--- src/rtl/life_sequencer.sv ---
// rtl/life_sequencer.sv - run/pause/step sequencer with generation counter and pattern detection
module life_sequencer #(
    parameter int unsigned TICK_DIV  = 12_000_000,
    parameter int unsigned GEN_W     = 16,
    parameter bit          AUTO_HALT = 1'b1
) (
    input  logic             clk,
    input  logic             rst,
    input  logic             run_toggle,
    input  logic             step,
    input  logic [1:0]       speed,
    input  logic [63:0]      grid_in,
    output logic             tick,
    output logic             running,
    output logic             halted,
    output logic [GEN_W-1:0] gen_count,
    output logic             extinct,
    output logic             still,
    output logic             osc2
);
    localparam int unsigned CNT_W = $clog2(TICK_DIV);
    localparam logic [31:0] DIV   = 32'(TICK_DIV);

    typedef enum logic [1:0] {S_PAUSE, S_RUN, S_CHECK, S_HALT} state_t;

    state_t             state, state_nx;
    logic               origin_run, origin_run_nx;
    logic [CNT_W-1:0]   presc, presc_nx;
    logic [63:0]        prev, prev2, prev_nx, prev2_nx;
    logic               pv, pv2, pv_nx, pv2_nx;
    logic               tick_nx, capture;
    logic [GEN_W-1:0]   gen_nx;
    logic               ext_nx, still_nx, osc2_nx;
    logic [31:0]        limit;
    logic               term;

    assign limit   = DIV >> {speed, 1'b0};
    assign term    = 32'(presc) >= (limit - 32'd1);
    assign running = (state == S_RUN) || (state == S_CHECK && origin_run);
    assign halted  = (state == S_HALT);

    always_comb begin
        state_nx      = state;
        origin_run_nx = origin_run;
        presc_nx      = presc;
        tick_nx       = 1'b0;
        capture       = 1'b0;
        prev_nx       = prev;
        prev2_nx      = prev2;
        pv_nx         = pv;
        pv2_nx        = pv2;
        gen_nx        = gen_count;
        ext_nx        = extinct;
        still_nx      = still;
        osc2_nx       = osc2;
        if (tick) begin
            // grid advances at the end of this cycle, so the check waits one cycle
            state_nx = S_CHECK;
            if (state == S_RUN)
                presc_nx = presc + 1'b1;
        end else begin
            case (state)
                S_PAUSE, S_HALT: begin
                    if (run_toggle) begin
                        state_nx = S_RUN;
                        presc_nx = '0;
                        capture  = 1'b1;
                    end else if (step) begin
                        state_nx      = S_PAUSE;
                        origin_run_nx = 1'b0;
                        tick_nx       = 1'b1;
                        capture       = 1'b1;
                    end
                end
                S_RUN: begin
                    if (run_toggle) begin
                        state_nx = S_PAUSE;
                    end else if (term) begin
                        tick_nx       = 1'b1;
                        presc_nx      = '0;
                        origin_run_nx = 1'b1;
                    end else begin
                        presc_nx = presc + 1'b1;
                    end
                end
                S_CHECK: begin
                    if (gen_count != '1)
                        gen_nx = gen_count + 1'b1;
                    ext_nx   = extinct | (grid_in == '0);
                    still_nx = still | (pv && grid_in == prev);
                    osc2_nx  = osc2 | (pv2 && grid_in == prev2 && grid_in != prev);
                    prev2_nx = prev;
                    pv2_nx   = pv;
                    prev_nx  = grid_in;
                    pv_nx    = 1'b1;
                    if (AUTO_HALT && (ext_nx || still_nx || osc2_nx))
                        state_nx = S_HALT;
                    else
                        state_nx = origin_run ? S_RUN : S_PAUSE;
                end
                default: state_nx = S_PAUSE;
            endcase
        end
        if (capture) begin
            prev_nx = grid_in;
            pv_nx   = 1'b1;
            pv2_nx  = 1'b0;
            if (state == S_HALT) begin
                ext_nx   = 1'b0;
                still_nx = 1'b0;
                osc2_nx  = 1'b0;
            end
        end
    end

    always_ff @(posedge clk or posedge rst) begin
        if (rst) begin
            state      <= S_PAUSE;
            origin_run <= 1'b0;
            presc      <= '0;
            tick       <= 1'b0;
            prev       <= '0;
            prev2      <= '0;
            pv         <= 1'b0;
            pv2        <= 1'b0;
            gen_count  <= '0;
            extinct    <= 1'b0;
            still      <= 1'b0;
            osc2       <= 1'b0;
        end else begin
            state      <= state_nx;
            origin_run <= origin_run_nx;
            presc      <= presc_nx;
            tick       <= tick_nx;
            prev       <= prev_nx;
            prev2      <= prev2_nx;
            pv         <= pv_nx;
            pv2        <= pv2_nx;
            gen_count  <= gen_nx;
            extinct    <= ext_nx;
            still      <= still_nx;
            osc2       <= osc2_nx;
        end
    end
endmodule
--- config.mk ---
export PLATFORM = ihp-sg13g2
export DESIGN_NAME = life_sequencer
export DESIGN_NICKNAME = d
export VERILOG_FILES = /design/src/rtl/life_sequencer.sv
export SDC_FILE = /design/constraint.sdc
export NUM_CORES = 1
export LEC_CHECK = 0
export BUFFER_PORTS_ARGS = -buffer_cell sg13g2_buf_2
export CAP_MARGIN = 20
export CORE_AREA = 18 18 241 244
export CTS_BUF_LIST = sg13g2_buf_2 sg13g2_buf_4 sg13g2_buf_8
export DETAILED_ROUTE_END_ITERATION = 8
export DIE_AREA = 0 0 259 262
export GPL_TIMING_DRIVEN = 1
export MAX_ROUTING_LAYER = Metal4
export PLACE_DENSITY = 0.53
export SLEW_MARGIN = 15
export SYNTH_ARGS = -nofsm -noshare
export SYNTH_HDL_FRONTEND = slang
export SYNTH_SLANG_ARGS = --single-unit
--- constraint.sdc ---
create_clock -name clk -period 7.9 [get_ports clk]
set_input_delay 1.185 -clock clk [delete_from_list [all_inputs] [get_ports clk]]
set_output_delay 1.185 -clock clk [all_outputs]
set_load 0.02 [all_outputs]
--- ihp-sg13g2_excerpts/config.mk ---
# Some lines of ihp-sg13g2/config.mk
# A value set with ?= is a default, which the design's own settings replace.
export DONT_USE_CELLS += \
sg13g2_lgcp_1 \
sg13g2_sighold \
sg13g2_slgcp_1 \
sg13g2_dfrbp_2
export IO_PLACER_V ?= Metal2
export IO_PLACER_H ?= Metal3
export CORE_MARGIN ?= 17.5
export PLACE_DENSITY ?= 0.65
export MIN_ROUTING_LAYER    ?= Metal2
export MAX_ROUTING_LAYER    ?= Metal5
--- ihp-sg13g2_excerpts/tech.lef ---
# Some lines of ihp-sg13g2/lef/sg13g2_tech.lef
LAYER Metal1
  TYPE ROUTING ;
  DIRECTION HORIZONTAL ;
  PITCH 0.42 ;
  WIDTH 0.16 ;
END Metal1
LAYER Metal2
  TYPE ROUTING ;
  DIRECTION VERTICAL ;
  PITCH 0.48 ;
  WIDTH 0.20 ;
END Metal2
LAYER Metal3
  TYPE ROUTING ;
  DIRECTION HORIZONTAL ;
  PITCH 0.42 ;
  WIDTH 0.20 ;
END Metal3
LAYER Metal4
  TYPE ROUTING ;
  DIRECTION VERTICAL ;
  PITCH 0.48 ;
  WIDTH 0.20 ;
END Metal4
LAYER Metal5
  TYPE ROUTING ;
  DIRECTION HORIZONTAL ;
  PITCH 0.42 ;
  WIDTH 0.20 ;
END Metal5
# Some lines of ihp-sg13g2/lef/sg13g2_stdcell.lef
SITE CoreSite
  CLASS CORE ;
  SIZE 0.48 BY 3.78 ;
END CoreSite
--- ihp-sg13g2_excerpts/setRC.tcl ---
# Some lines of ihp-sg13g2/setRC.tcl
# Resistance in kohm and capacitance in pF, per um of wire. Final timing uses extracted values instead.
set_layer_rc -layer Metal2 -resistance 2.53519E-03 -capacitance 1.69121E-04
set_layer_rc -layer Metal3 -resistance 1.54329E-03 -capacitance 1.82832E-04
set_layer_rc -layer Metal4 -resistance 6.31424E-04 -capacitance 1.66454E-04
set_layer_rc -layer Metal5 -resistance 6.84051E-04 -capacitance 8.57431E-05
set_wire_rc -signal -resistance 2.07259E-03 -capacitance 1.73072E-04
set_wire_rc -clock -resistance 2.48603E-03 -capacitance 1.44812E-04
--- ihp-sg13g2_excerpts/cells.lib ---
/* Excerpt of the cell library that the flow read, with its values unchanged. It holds, for a
   selection of cell families, the type with the most instances after synthesis of the first run. It
   also covers part of the worst setup path after layout of the first run. Delay tables are given
   for some arcs of that path, cut to the rows and columns near its slews and loads. Where several
   tables fit an arc's edges, the slowest sets its delay; tables that set no delay on this path are
   left out. Everything else is left out. */
/* ihp-sg13g2/lib/sg13g2_stdcell_typ_1p20V_25C.lib */
library (sg13g2_stdcell_typ_1p20V_25C) {
  delay_model : table_lookup;
  capacitive_load_unit (1,pf);
  leakage_power_unit : "1pW";
  time_unit : "1ns";
  voltage_unit : "1V";
  input_threshold_pct_fall : 50;
  input_threshold_pct_rise : 50;
  nom_temperature : 25;
  nom_voltage : 1.2;
  output_threshold_pct_fall : 50;
  output_threshold_pct_rise : 50;
  slew_lower_threshold_pct_fall : 20;
  slew_lower_threshold_pct_rise : 20;
  slew_upper_threshold_pct_fall : 80;
  slew_upper_threshold_pct_rise : 80;
  operating_conditions (sg13g2_stdcell_typ_1p20V_25C) {
    process : 1;
    temperature : 25;
    voltage : 1.2;
  }
  lu_table_template (TIMING_DELAY_7x7ds1) {
    variable_1 : input_net_transition;
    variable_2 : total_output_net_capacitance;
  }
  cell (sg13g2_a221oi_1) {
    area : 14.5152;
    pin (Y) {
      direction : "output";
      function : "!((A1*A2)+(B1*B2)+C1)";
      timing () {
        related_pin : "A1";
        timing_sense : negative_unate;
        timing_type : combinational;
        when : "(A2 * B1 * !B2 * !C1)";
        cell_rise (TIMING_DELAY_7x7ds1) {
          index_1 ("0.0966, 0.174");
          index_2 ("0.001, 0.0234");
          values ( \
            "0.135137, 0.3378", \
            "0.154811, 0.360753" \
          );
        }
      }
    }
    pin (A1) {
      direction : "input";
      capacitance : 0.00296655;
      rise_capacitance : 0.00294125;
      fall_capacitance : 0.00299185;
    }
    pin (A2) {
      direction : "input";
      capacitance : 0.00300247;
      rise_capacitance : 0.00305076;
      fall_capacitance : 0.00295419;
    }
    pin (B1) {
      direction : "input";
      capacitance : 0.00292453;
      rise_capacitance : 0.00291621;
      fall_capacitance : 0.00293285;
    }
    pin (B2) {
      direction : "input";
      capacitance : 0.00302059;
      rise_capacitance : 0.00308525;
      fall_capacitance : 0.00295594;
    }
    pin (C1) {
      direction : "input";
      capacitance : 0.0028559;
      rise_capacitance : 0.00293337;
      fall_capacitance : 0.00277843;
    }
  }
  cell (sg13g2_a22oi_1) {
    area : 10.8486;
    pin (Y) {
      direction : "output";
      function : "!((A1*A2)+(B1*B2))";
      timing () {
        related_pin : "B2";
        timing_sense : negative_unate;
        timing_type : combinational;
        when : "(A1 * !A2)";
        cell_rise (TIMING_DELAY_7x7ds1) {
          index_1 ("0.0186, 0.0966, 0.174, 0.3294");
          index_2 ("0.001, 0.0234");
          values ( \
            "0.0488768, 0.181292", \
            "0.0767183, 0.216653", \
            "0.0944001, 0.250369", \
            "0.118289, 0.310258" \
          );
        }
      }
    }
    pin (A1) {
      direction : "input";
      capacitance : 0.00310361;
      rise_capacitance : 0.00308057;
      fall_capacitance : 0.00312665;
    }
    pin (A2) {
      direction : "input";
      capacitance : 0.00309569;
      rise_capacitance : 0.00314706;
      fall_capacitance : 0.00304433;
    }
    pin (B1) {
      direction : "input";
      capacitance : 0.00303787;
      rise_capacitance : 0.00317505;
      fall_capacitance : 0.0029007;
    }
    pin (B2) {
      direction : "input";
      capacitance : 0.00301539;
      rise_capacitance : 0.00307879;
      fall_capacitance : 0.002952;
    }
  }
  cell (sg13g2_buf_2) {
    area : 9.072;
    pin (X) {
      direction : "output";
      function : "A";
      timing () {
        related_pin : "A";
        timing_sense : positive_unate;
        timing_type : combinational;
        cell_fall (TIMING_DELAY_7x7ds1) {
          index_1 ("0.0186, 0.0966, 0.174");
          index_2 ("0.001, 0.0468");
          values ( \
            "0.0610477, 0.122568", \
            "0.0973287, 0.160149", \
            "0.121182, 0.185907" \
          );
        }
      }
    }
    pin (A) {
      direction : "input";
      capacitance : 0.00261926;
      rise_capacitance : 0.002663;
      fall_capacitance : 0.00257552;
    }
  }
  cell (sg13g2_dfrbpq_1) {
    area : 48.9888;
    cell_leakage_power : 510.516;
    pin (Q) {
      direction : "output";
      function : "IQ";
    }
    pin (CLK) {
      direction : "input";
      capacitance : 0.00276968;
      rise_capacitance : 0.00296935;
      fall_capacitance : 0.00253673;
    }
    pin (D) {
      direction : "input";
      capacitance : 0.00141962;
      rise_capacitance : 0.00140953;
      fall_capacitance : 0.00142972;
    }
    pin (RESET_B) {
      direction : "input";
      capacitance : 0.00508666;
      rise_capacitance : 0.00509659;
      fall_capacitance : 0.00507838;
    }
    ff (IQ,IQN) {
      clear : "RESET_B'";
      clocked_on : "CLK";
      next_state : "D";
    }
  }
  cell (sg13g2_mux2_1) {
    area : 18.144;
    cell_leakage_power : 246.339;
    pin (X) {
      direction : "output";
      function : "(!S*A0)+(S*A1)";
    }
    pin (A0) {
      direction : "input";
      capacitance : 0.00278055;
      rise_capacitance : 0.00282301;
      fall_capacitance : 0.00273808;
    }
    pin (A1) {
      direction : "input";
      capacitance : 0.00288461;
      rise_capacitance : 0.0029269;
      fall_capacitance : 0.00284232;
    }
    pin (S) {
      direction : "input";
      capacitance : 0.00505031;
      rise_capacitance : 0.00509659;
      fall_capacitance : 0.00500403;
    }
  }
  cell (sg13g2_nand4_1) {
    area : 10.8864;
    pin (Y) {
      direction : "output";
      function : "!(A*B*C*D)";
      timing () {
        related_pin : "C";
        timing_sense : negative_unate;
        timing_type : combinational;
        cell_fall (TIMING_DELAY_7x7ds1) {
          index_1 ("0.3294, 0.6408");
          index_2 ("0.001, 0.0234");
          values ( \
            "0.149237, 0.359991", \
            "0.184844, 0.43981" \
          );
        }
      }
    }
    pin (A) {
      direction : "input";
      capacitance : 0.00287103;
      rise_capacitance : 0.00290247;
      fall_capacitance : 0.00283958;
    }
    pin (B) {
      direction : "input";
      capacitance : 0.00301034;
      rise_capacitance : 0.00310698;
      fall_capacitance : 0.00291369;
    }
    pin (C) {
      direction : "input";
      capacitance : 0.00302907;
      rise_capacitance : 0.00313842;
      fall_capacitance : 0.00291972;
    }
    pin (D) {
      direction : "input";
      capacitance : 0.00299934;
      rise_capacitance : 0.00312127;
      fall_capacitance : 0.00287742;
    }
  }
  cell (sg13g2_nor4_1) {
    area : 10.8864;
    pin (Y) {
      direction : "output";
      function : "!(A+B+C+D)";
      timing () {
        related_pin : "A";
        timing_sense : negative_unate;
        timing_type : combinational;
        cell_rise (TIMING_DELAY_7x7ds1) {
          index_1 ("0.0966, 0.174");
          index_2 ("0.0234, 0.039");
          values ( \
            "0.408673, 0.592505", \
            "0.427982, 0.612178" \
          );
        }
      }
      timing () {
        related_pin : "C";
        timing_sense : negative_unate;
        timing_type : combinational;
        cell_fall (TIMING_DELAY_7x7ds1) {
          index_1 ("0.3294, 0.6408");
          index_2 ("0.001, 0.0234");
          values ( \
            "0.0988753, 0.218884", \
            "0.128001, 0.298578" \
          );
        }
      }
    }
    pin (A) {
      direction : "input";
      capacitance : 0.00298675;
      rise_capacitance : 0.0029524;
      fall_capacitance : 0.00302109;
    }
    pin (B) {
      direction : "input";
      capacitance : 0.003003;
      rise_capacitance : 0.00299387;
      fall_capacitance : 0.00301212;
    }
    pin (C) {
      direction : "input";
      capacitance : 0.00297233;
      rise_capacitance : 0.00298617;
      fall_capacitance : 0.00295848;
    }
    pin (D) {
      direction : "input";
      capacitance : 0.00283259;
      rise_capacitance : 0.00292446;
      fall_capacitance : 0.00274073;
    }
  }
  cell (sg13g2_o21ai_1) {
    area : 9.072;
    pin (Y) {
      direction : "output";
      function : "!((A1+A2)*B1)";
      timing () {
        related_pin : "B1";
        timing_sense : negative_unate;
        timing_type : combinational;
        when : "(!A1 * A2)";
        cell_fall (TIMING_DELAY_7x7ds1) {
          index_1 ("0.0186, 0.0966");
          index_2 ("0.001, 0.0234");
          values ( \
            "0.0305325, 0.125421", \
            "0.0513187, 0.164905" \
          );
        }
      }
    }
    pin (A1) {
      direction : "input";
      capacitance : 0.00337155;
      rise_capacitance : 0.00346418;
      fall_capacitance : 0.00327892;
    }
    pin (A2) {
      direction : "input";
      capacitance : 0.0033406;
      rise_capacitance : 0.00352754;
      fall_capacitance : 0.00315366;
    }
    pin (B1) {
      direction : "input";
      capacitance : 0.00320963;
      rise_capacitance : 0.00329962;
      fall_capacitance : 0.00311964;
    }
  }
  cell (sg13g2_xor2_1) {
    area : 14.5152;
    cell_leakage_power : 184.817;
    pin (X) {
      direction : "output";
      function : "(A^B)";
    }
    pin (A) {
      direction : "input";
      capacitance : 0.00574527;
      rise_capacitance : 0.00581365;
      fall_capacitance : 0.00567688;
    }
    pin (B) {
      direction : "input";
      capacitance : 0.00513561;
      rise_capacitance : 0.00521677;
      fall_capacitance : 0.00505445;
    }
  }
}
; Yosys cells after proc, flatten, opt, wreduce, memory -nomap -nowiden
; Index checks and enable logic that the tools add are counted.
[op_classes]
magnitude_cmp = 1
n_mux = 48
bitwise = 4
shift = 1
addsub = 3
eq_ne = 17
n_reduce_logical = 18
[ops]
columns = cell, count
row1 = $mux W64, 3
row2 = $eq A64 B64 Y1, 2
row3 = $mux W24, 5
row4 = $logic_not A64 Y1, 1
row5 = $ne A64 B64 Y1, 1
row6 = $pmux W24 S2, 1
row7 = $ge A24 B32 Y1, 1
row8 = $shr A24 B3 Y32 const A, 1
row9 = $sub A32 B1 Y32 const B, 1
row10 = $mux W1, 31
row11 = $add A24 B1 Y24 const B, 1
row12 = $add A16 B1 Y16 const B, 1
row13 = $ne A16 B16 Y1 const B, 1
row14 = $mux W2, 5
row15 = $ne A3 B3 Y1 const B, 3
row16 = $ne A2 B2 Y1 const B, 4
row17 = $pmux W2 S3, 1
row18 = $reduce_and A2 Y1, 3
row19 = $reduce_and A6 Y1, 1
row20 = $eq A2 B2 Y1 const B, 2
row21 = $logic_and A1 B1 Y1, 4
row22 = $ne A2 B1 Y1 const B, 2
row23 = $ne A4 B4 Y1 const B, 1
row24 = $pmux W1 S2, 2
row25 = other kinds (9), 14
[word_totals]
out_inout_bits = 22
elab_cells = 104
reg_bits = 177

; Longest topological paths before layout
; Gate-level depths: netlist of the first run.
[logic_depth]
word_depth = 8
depth_mapped = 11
ltp_nobuf = 7

; Least setup slack after synthesis of the first run
; No wires, ideal clock.
[synth_path]
path_type = input -> register
from = input port speed[1]
to = register origin_run
slack_ps = 5523
path_stages = 10
required_time_ps = 7781
arrival_ps = 2258
path_cell_list = buf_4 > or2_1 > buf_2 > nor4_1 > a221oi_1 > nor4_2 > a221oi_1 > buf_4 > or4_1 > a21o_1
[synth_via]
elab_chain_cells = 5
[synth_rtl]
columns = element, line_no
row1 = start: declaration, 11  ; input logic [1:0] speed,
row2 = $shr A24 B3 Y32, 37  ; assign limit = DIV >> {speed, 1'b0};
row3 = $sub A32 B1 Y32, 38  ; assign term = 32'(presc) >= (limit - 32'd1);
row4 = $ge A24 B32 Y1, 38
row5 = $ne A2 B2 Y1 (no source line), -
row6 = $reduce_and A6 Y1 (no source line), -
row7 = end signal: assignment, 132  ; origin_run <= origin_run_nx;
row8 = end: declaration, 27  ; logic origin_run, origin_run_nx;
; No other way between the ends.
; A chain may end at the register's enable or synchronous reset.

; Worst setup path after layout of the first run
[layout_path]
from = input port grid_in[62]
to = register state[0]
[layout_via]
elab_chain_cells = 8
word_cells_on_any_way = 15
cone_classes = eq/ne (3) / mux (3) / bitwise (3) / reduce/logical (6)
[layout_rtl]
columns = element, line_no
row1 = start: declaration, 12  ; input logic [63:0] grid_in,
row2 = "$eq A64 B64 Y1, on equally long branches", "90, 91"
row3 = "$logic_and A1 B1 Y1, on equally long branches", "90, 91"
row4 = $or A1 B1 Y1 / $logic_and A1 B1 Y1 (equally long branches), "90, 91"
row5 = $logic_or A1 B1 Y1 / $or A1 B1 Y1 (equally long branches), "96, 91"
row6 = $logic_or A1 B1 Y1 *, 96  ; if (AUTO_HALT && (ext_nx || still_nx || osc2_nx))
row7 = $mux W2 *, 96
row8 = $pmux W2 S3 *, 62  ; case (state)
row9 = $mux W2 *, 56  ; if (tick) begin
row10 = end signal: assignment, 131  ; state <= state_nx;
row11 = end: declaration, 26  ; state_t state, state_nx;
; Mark *: on every way between the ends. The rest lies on a longest branch, timed or not.

; Use of the excerpt's cells after synthesis of the first run
[synth_cell_usage]
columns = lib_cell, count, area_um2
row1 = dfrbpq_1, 177, 8671.0
row2 = mux2_1, 128, 2322.4
row3 = xor2_1, 104, 1509.6
row4 = nor4_1, 52, 566.1
row5 = nand4_1, 31, 337.5
row6 = o21ai_1, 29, 263.1
row7 = a22oi_1, 9, 97.6
row8 = a221oi_1, 7, 101.6
row9 = buf_2, 6, 54.4
row10 = other types (26), 317, 3240.5
row11 = total, 860, 17163.9

; Cell delays on the worst setup path of the routed design of the first run
; Extracted parasitics: loads include the wires, and delays are computed at the effective capacitance, not at the whole load.
[layout_launch]
path_type = input -> register
input_arrival_ns = 1.1850
[layout_arcs]
columns = lib_cell, pins, edge_in_out, wire_delay_in_ns, input_slew_ns, load_cap_pF, arc_delay_ns
row1 = buf_2, A->X, fall->fall, 0.0000, 0.0001, 0.0387, 0.1017
row2 = nor4_1, C->Y, fall->rise, 0.0009, 0.0712, 0.0229, 0.3761
row3 = nand4_1, C->Y, rise->fall, 0.0009, 0.4255, 0.0060, 0.2102
row4 = nor4_1, A->Y, fall->rise, 0.0001, 0.1378, 0.0279, 0.4714
row5 = nor4_1, C->Y, rise->fall, 0.0010, 0.5054, 0.0037, 0.1330
row6 = a22oi_1, B2->Y, fall->rise, 0.0000, 0.1022, 0.0041, 0.0974
row7 = o21ai_1, B1->Y, rise->fall, 0.0000, 0.0794, 0.0097, 0.0890
row8 = a221oi_1, A1->Y, fall->rise, 0.0001, 0.1186, 0.0029, 0.1582
[layout_path_end]
arrival_ns = 2.8253
required_time_ns = 8.0590
slack_ns = 5.2337

==> flow_summary.toml, run 1 <==
[layout]
drive_above_1_share = 0.146
area_growth_pct = 11.0
final_common_cell = "dfrbpq_1"
num_antenna_cells = 0
nets = 1087
final_cell_area_sq_um = 19000
final_cell_mix = "dfrbpq_1 (177), mux2_1 (128), xor2_1 (104), buf_2 (91), buf_1 (63)"
instances_no_fill = 1030

[yosys]
yosys.area.top_type = "dfrbpq_1"
synth_comb_area_leader = "simple AND/OR/NAND/NOR gates"
syn_area_sq_um = 17200
ys_ff_latch = 177
synthCells = 860
synth_compound_area_frac = 0.0524
synth.mux.area_fraction = 0.135
seq_area_frac_synth = 0.505
yosysUniqueCellTypes = 35
yosysWarnings = 1
synthFlopType = "dfrbpq_1"
synthSimpleGateAreaFrac = 0.144
synth_area_leaders = "dfrbpq_1 (51%), mux2_1 (14%), xor2_1 (8.8%)"
synthXorXnorAreaFrac = 0.118
avgSynthCellArea_sq_um = 20.0
synth_top_area_share = 0.505
syn_nets = 930

[timing]
finalCritPeriodShare = 0.338
worstMarginPinSlew_ns = 0.505
setup_viol = 0
slew_violations = 0
finalHoldViolations = 0
drv_fanout = 1
max_freq_ghz = 0.375
setup_slack_ns = 5.23
fin_setup_tns_ns = 0
min_period_ns = 2.67
rsz0062_at_grt = "false"
slew_headroom = 0.798
skew_ns = 0.00873

[worst_setup_path]
critPathRequiredTime_ns = 8.06
crit_path_start_kind = "primary input"
cpMaxStageDelayCell = "nor4_1"
cpMostUsedCell = "nor4_1"
cp_cell_sequence = "buf_2 > nor4_1 > nand4_1 > nor4_1 > nor4_1 > a22oi_1 > o21ai_1 > a221oi_1"
slowest_delay_ns = 0.47
critical_path_class = "in2reg"
cp-end-kind = "flip-flop"
cp_max_fo = 5
worstPathArrival_ns = 2.83

[floorplan]
io_pins = 92
nWellTaps = 0
die_h_microns = 262
coreArea_sq_um = 49700
die-area_sq_um = 67900
initial_core_util = 0.346
row_count = 59
die_x_microns = 259

[clocking]
cts_setup_buffers = 0
ctsHoldBuffers = 0
cts.path.max_buffers = 3
clk_latency_ns = 0.31
cts_buffers = 49
cts_root_buf = "buf_8"
clk_pin_slew_ns = 0.03
htree_levels = 5
cts_sinks = 177
cts.repair.resized = 0
cts_tree = "done"

[power_and_ir_drop]
fin_total_pwr_mw = 3.62
power.density_nw_per_um2 = 190
p_leak_nw = 2020
ir_worst_vdd_v = 0.00261

[global_routing]
overflow = 0
grtUsageTotal = 0.0974
grt_pass1_vias = 7461
grt_antenna_before_repair = 0
grt_pass1_wl_mm = 54.3
grt_max_degree = 17

[place]
gp_congestion = 0.616
dp_hpwl_mm = 28.8
io_buffers = 91
dp_worst_setup_slack_ns = 4.88
dpl_cell_area_sq_um = 17800
place_inst = 966

[route]
ant_nets = 0
wirelength_mm = 36.4
vias = 6735
dr.pass1.iters = 4
drcViolationCount = 0
drt_iter0_markers = 266
wl_per_cell_microns = 35.3
via_per_inst = 6.54

[status]
status = "complete, but fails checks"
violations = "fanout limit"

[flow_run]
max-cap-violations = 0

[worst_hold_path]
hold_path.class = "reg2reg"
[metal layers]
| layer | vias to the layer above | global-route usage | routed length [microns] | share of wire |
|---|---|---|---|---|
| Metal3 | 86 | 0.119 | 16400 | 0.45 |
| Metal5 | - | - | 0 | 0 |
| Metal2 | 3152 | 0.168 | 19400 | 0.53 |
| Metal1 | 3497 | - | - | - |
| Metal4 | 0 | 0.000375 | 596 | 0.016 |
[layout make-up]
type | count | area [sq um]
fill | 3090 | 30600
clock inverter | 15 | 81.6
sequential | 177 | 8670
timing repair buffer | 154 | 1280
inverter | 24 | 131
clock buffer | 49 | 1160
multi-input combinational | 611 | 7720
[kinds of logic (layout without fill, tap and decap cells)]
family | after synthesis | in the layout
mux | 128 | 128
buf+inv | 72 | 242
simple gates | 254 | 254
compound gates | 89 | 89
flops | 177 | 177
xor+xnor | 140 | 140
[registers in the layout (all words and copies together) (netlist names)]
register	flops
prev2	64
prev	64
presc	24
gen_count	16
state	2
extinct	1
origin_run	1
osc2	1
pv	1
pv2	1
still	1
tick	1
[per-stage QoR]
stage	utilization	hold slack (ns)
after floorplan	-	0.282
after global placement	0.358	0.282
after detailed placement	0.358	0.285
after CTS	0.383	0.293
after global routing	0.383	0.313
final	0.383	0.290
[worst paths after layout]
path                         startpoint  cells past startpoint  slack [ns]      endpoint
max in group asynchronous           rst                      6        5.61     prev2[46]
min                        gen_count[9]                      1        0.29  gen_count[9]
max reg2reg                        tick                      7        5.84     prev2[51]
min reg2reg                gen_count[9]                      1        0.29  gen_count[9]
max                         grid_in[62]                      8        5.23      state[0]
min in group asynchronous           rst                      2        1.24  gen_count[3]
[worst max-delay path: cells and delay by family]
family	cells	cell delay [ns]
AOI/OAI and AO/OA	3	0.35
and+or+nand+nor	4	1.19
buffers and inverters	1	0.10
[power by group]
part | switching (mW) | total (mW) | internal [mW]
Sequential | 0.193 | 1.92 | 1.73
Combinational | 0.444 | 0.966 | 0.522
Clock | 0.269 | 0.731 | 0.460
Total | 0.906 | 3.62 | 2.71
[synth_stat cells (13+ instances only)]
cell,instances
xnor2_1,36
buf_4,13
nor2_1,20
o21ai_1,29
xor2_1,104
nor2b_1,19
inv_1,24
nand2b_1,35
mux2_1,128
nand4_1,31
buf_1,17
nor4_1,52
nand3_1,17
dfrbpq_1,177
nand2_1,33
a21oi_1,34
nor3_1,13
No activity file was read; power rests on OpenSTA's default activity.
==> run 2: changes to the inputs <==
clock period = 2.47 ns   (was 7.9 ns; I/O delays follow)
==> flow_summary.toml, run 2 (synthesis gave the netlist of run 1 again) <==
[status]
status = "complete, but fails checks"
violations = "fanout limit"

[layout]
largest_registers = "prev2 (64), prev (64), presc (24)"
seq_area_sq_um = 8670
final_cell_area_sq_um = 19100
nets = 1096
area_growth_pct = 11.4
drive_above_1_share = 0.147
num_antenna_cells = 0
fillCellCount = 3045
final_common_cell = "dfrbpq_1"
final_cell_mix = "dfrbpq_1 (177), mux2_1 (128), xor2_1 (104), buf_2 (93), buf_1 (70)"
multiInputGateArea_sq_um = 7720
postLayoutCoreUtil = 0.385

[clocking]
clk_pin_slew_ns = 0.03
cts_tree = "done"
cts_root_buf = "buf_8"
cts_buffers = 49
cts_sinks = 177
htree_levels = 5
cts_setup_buffers = 0
clk_latency_ns = 0.31
ctsHoldBuffers = 0
cts.repair.resized = 0
cts.path.max_buffers = 3

[flow_run]
max-cap-violations = 0

[floorplan]
die_h_microns = 262
die_x_microns = 259
die-area_sq_um = 67900
row_count = 59
initial_core_util = 0.346
nWellTaps = 0
coreArea_sq_um = 49700
io_pins = 92

[place]
gp_congestion = 0.630
io_buffers = 91
dp_hpwl_mm = 28.6
dpl_cell_area_sq_um = 17900

[route]
vias = 6690
drcViolationCount = 0
metal3_length_mm = 16.6
wirelength_mm = 36.2
wl_metal2_mm = 19.1
drt_iter0_markers = 300
via_per_inst = 6.44
wl_per_cell_microns = 34.8
wl_metal4_microns = 494
ant_nets = 0
dr.pass1.iters = 4

[worst_setup_path]
critical_path_class = "in2reg"
worstPathArrival_ns = 2.07
critPathRequiredTime_ns = 2.64
crit_path_start_kind = "primary input"
cp-end-kind = "flip-flop"
cp_max_fo = 5
r2r_slack_ns = 0.66

[power_and_ir_drop]
p_leak_nw = 2020
power.density_nw_per_um2 = 606
ir_worst_vdd_v = 0.00685

[worst_hold_path]
hold_path.class = "reg2reg"

[timing]
finalCritPeriodShare = 0.772
min_period_ns = 1.91
skew_ns = 0.00666
max_freq_ghz = 0.524
slew_violations = 0
fin_setup_tns_ns = 0
rsz0062_at_grt = "false"
drv_fanout = 1
worstMarginPinSlew_ns = 0.472
finalHoldViolations = 0
slew_headroom = 0.812
setup_viol = 0

[global_routing]
grt_max_degree = 17
grtUsageTotal = 0.0962
grt_pass1_wl_mm = 53.3
grt_antenna_before_repair = 0
overflow = 0
grt_pass1_vias = 7265
## run 2: cell count changes in the layout (fill, tap and decap cells not counted)
cell / change
buf_1: +7
inv_1: -1
buf_2: +2
inv_2: +1
## run 2: layout make-up
cell class / instances / area share
multi-input cells: 611 / 0.404
flip-flops and latches: 177 / 0.454
repair buffers: 163 / 0.0707
inverters: 24 / 0.00693
clock inverters: 15 / 0.00427
clock buffers: 49 / 0.0605
## run 2: worst paths after layout
kind / from / end / cells after the start
max reg2reg: presc[1] / presc[23] / 7
max in group asynchronous: rst / prev2[29] / 5
min in group asynchronous: rst / gen_count[5] / 2
min: gen_count[5] / gen_count[5] / 1
max: grid_in[42] / state[0] / 8
min reg2reg: gen_count[5] / gen_count[5] / 1
## run 2: report_power, final
group	internal (mW)	switching, mW	total (mW)
Clock	1.47	0.857	2.33
Combinational	1.67	1.43	3.10
Sequential	5.53	0.618	6.15
## run 2: per-stage QoR
stage	cells	power, mW	hold WS [ns]	setup WS [ns]
3_3_place_gp	975	9.27	0.283	0.213
5_1_grt	1039	12.1	0.257	0.400
4_1_cts	1039	11.6	0.265	0.561
3_5_place_dp	975	9.29	0.288	0.235
6_report	1039	11.6	0.289	0.562
2_1_floorplan	860	8.57	0.282	0.362
## run 2: critical path, stage by stage
cell,delay [ns]
buf_2,0.09
nor4_1,0.37
nand4_1,0.30
nor4_1,0.47
nor4_1,0.13
a22oi_1,0.10
o21ai_1,0.09
a221oi_1,0.15
## run 2: metal layers
layer / global-route usage / up-vias / share of wire
Metal4: 0 / 0 / 0.014
Metal5: - / - / 0
Metal2: 0.166 / 3111 / 0.53
Metal3: 0.118 / 54 / 0.46
Metal1: - / 3525 / -
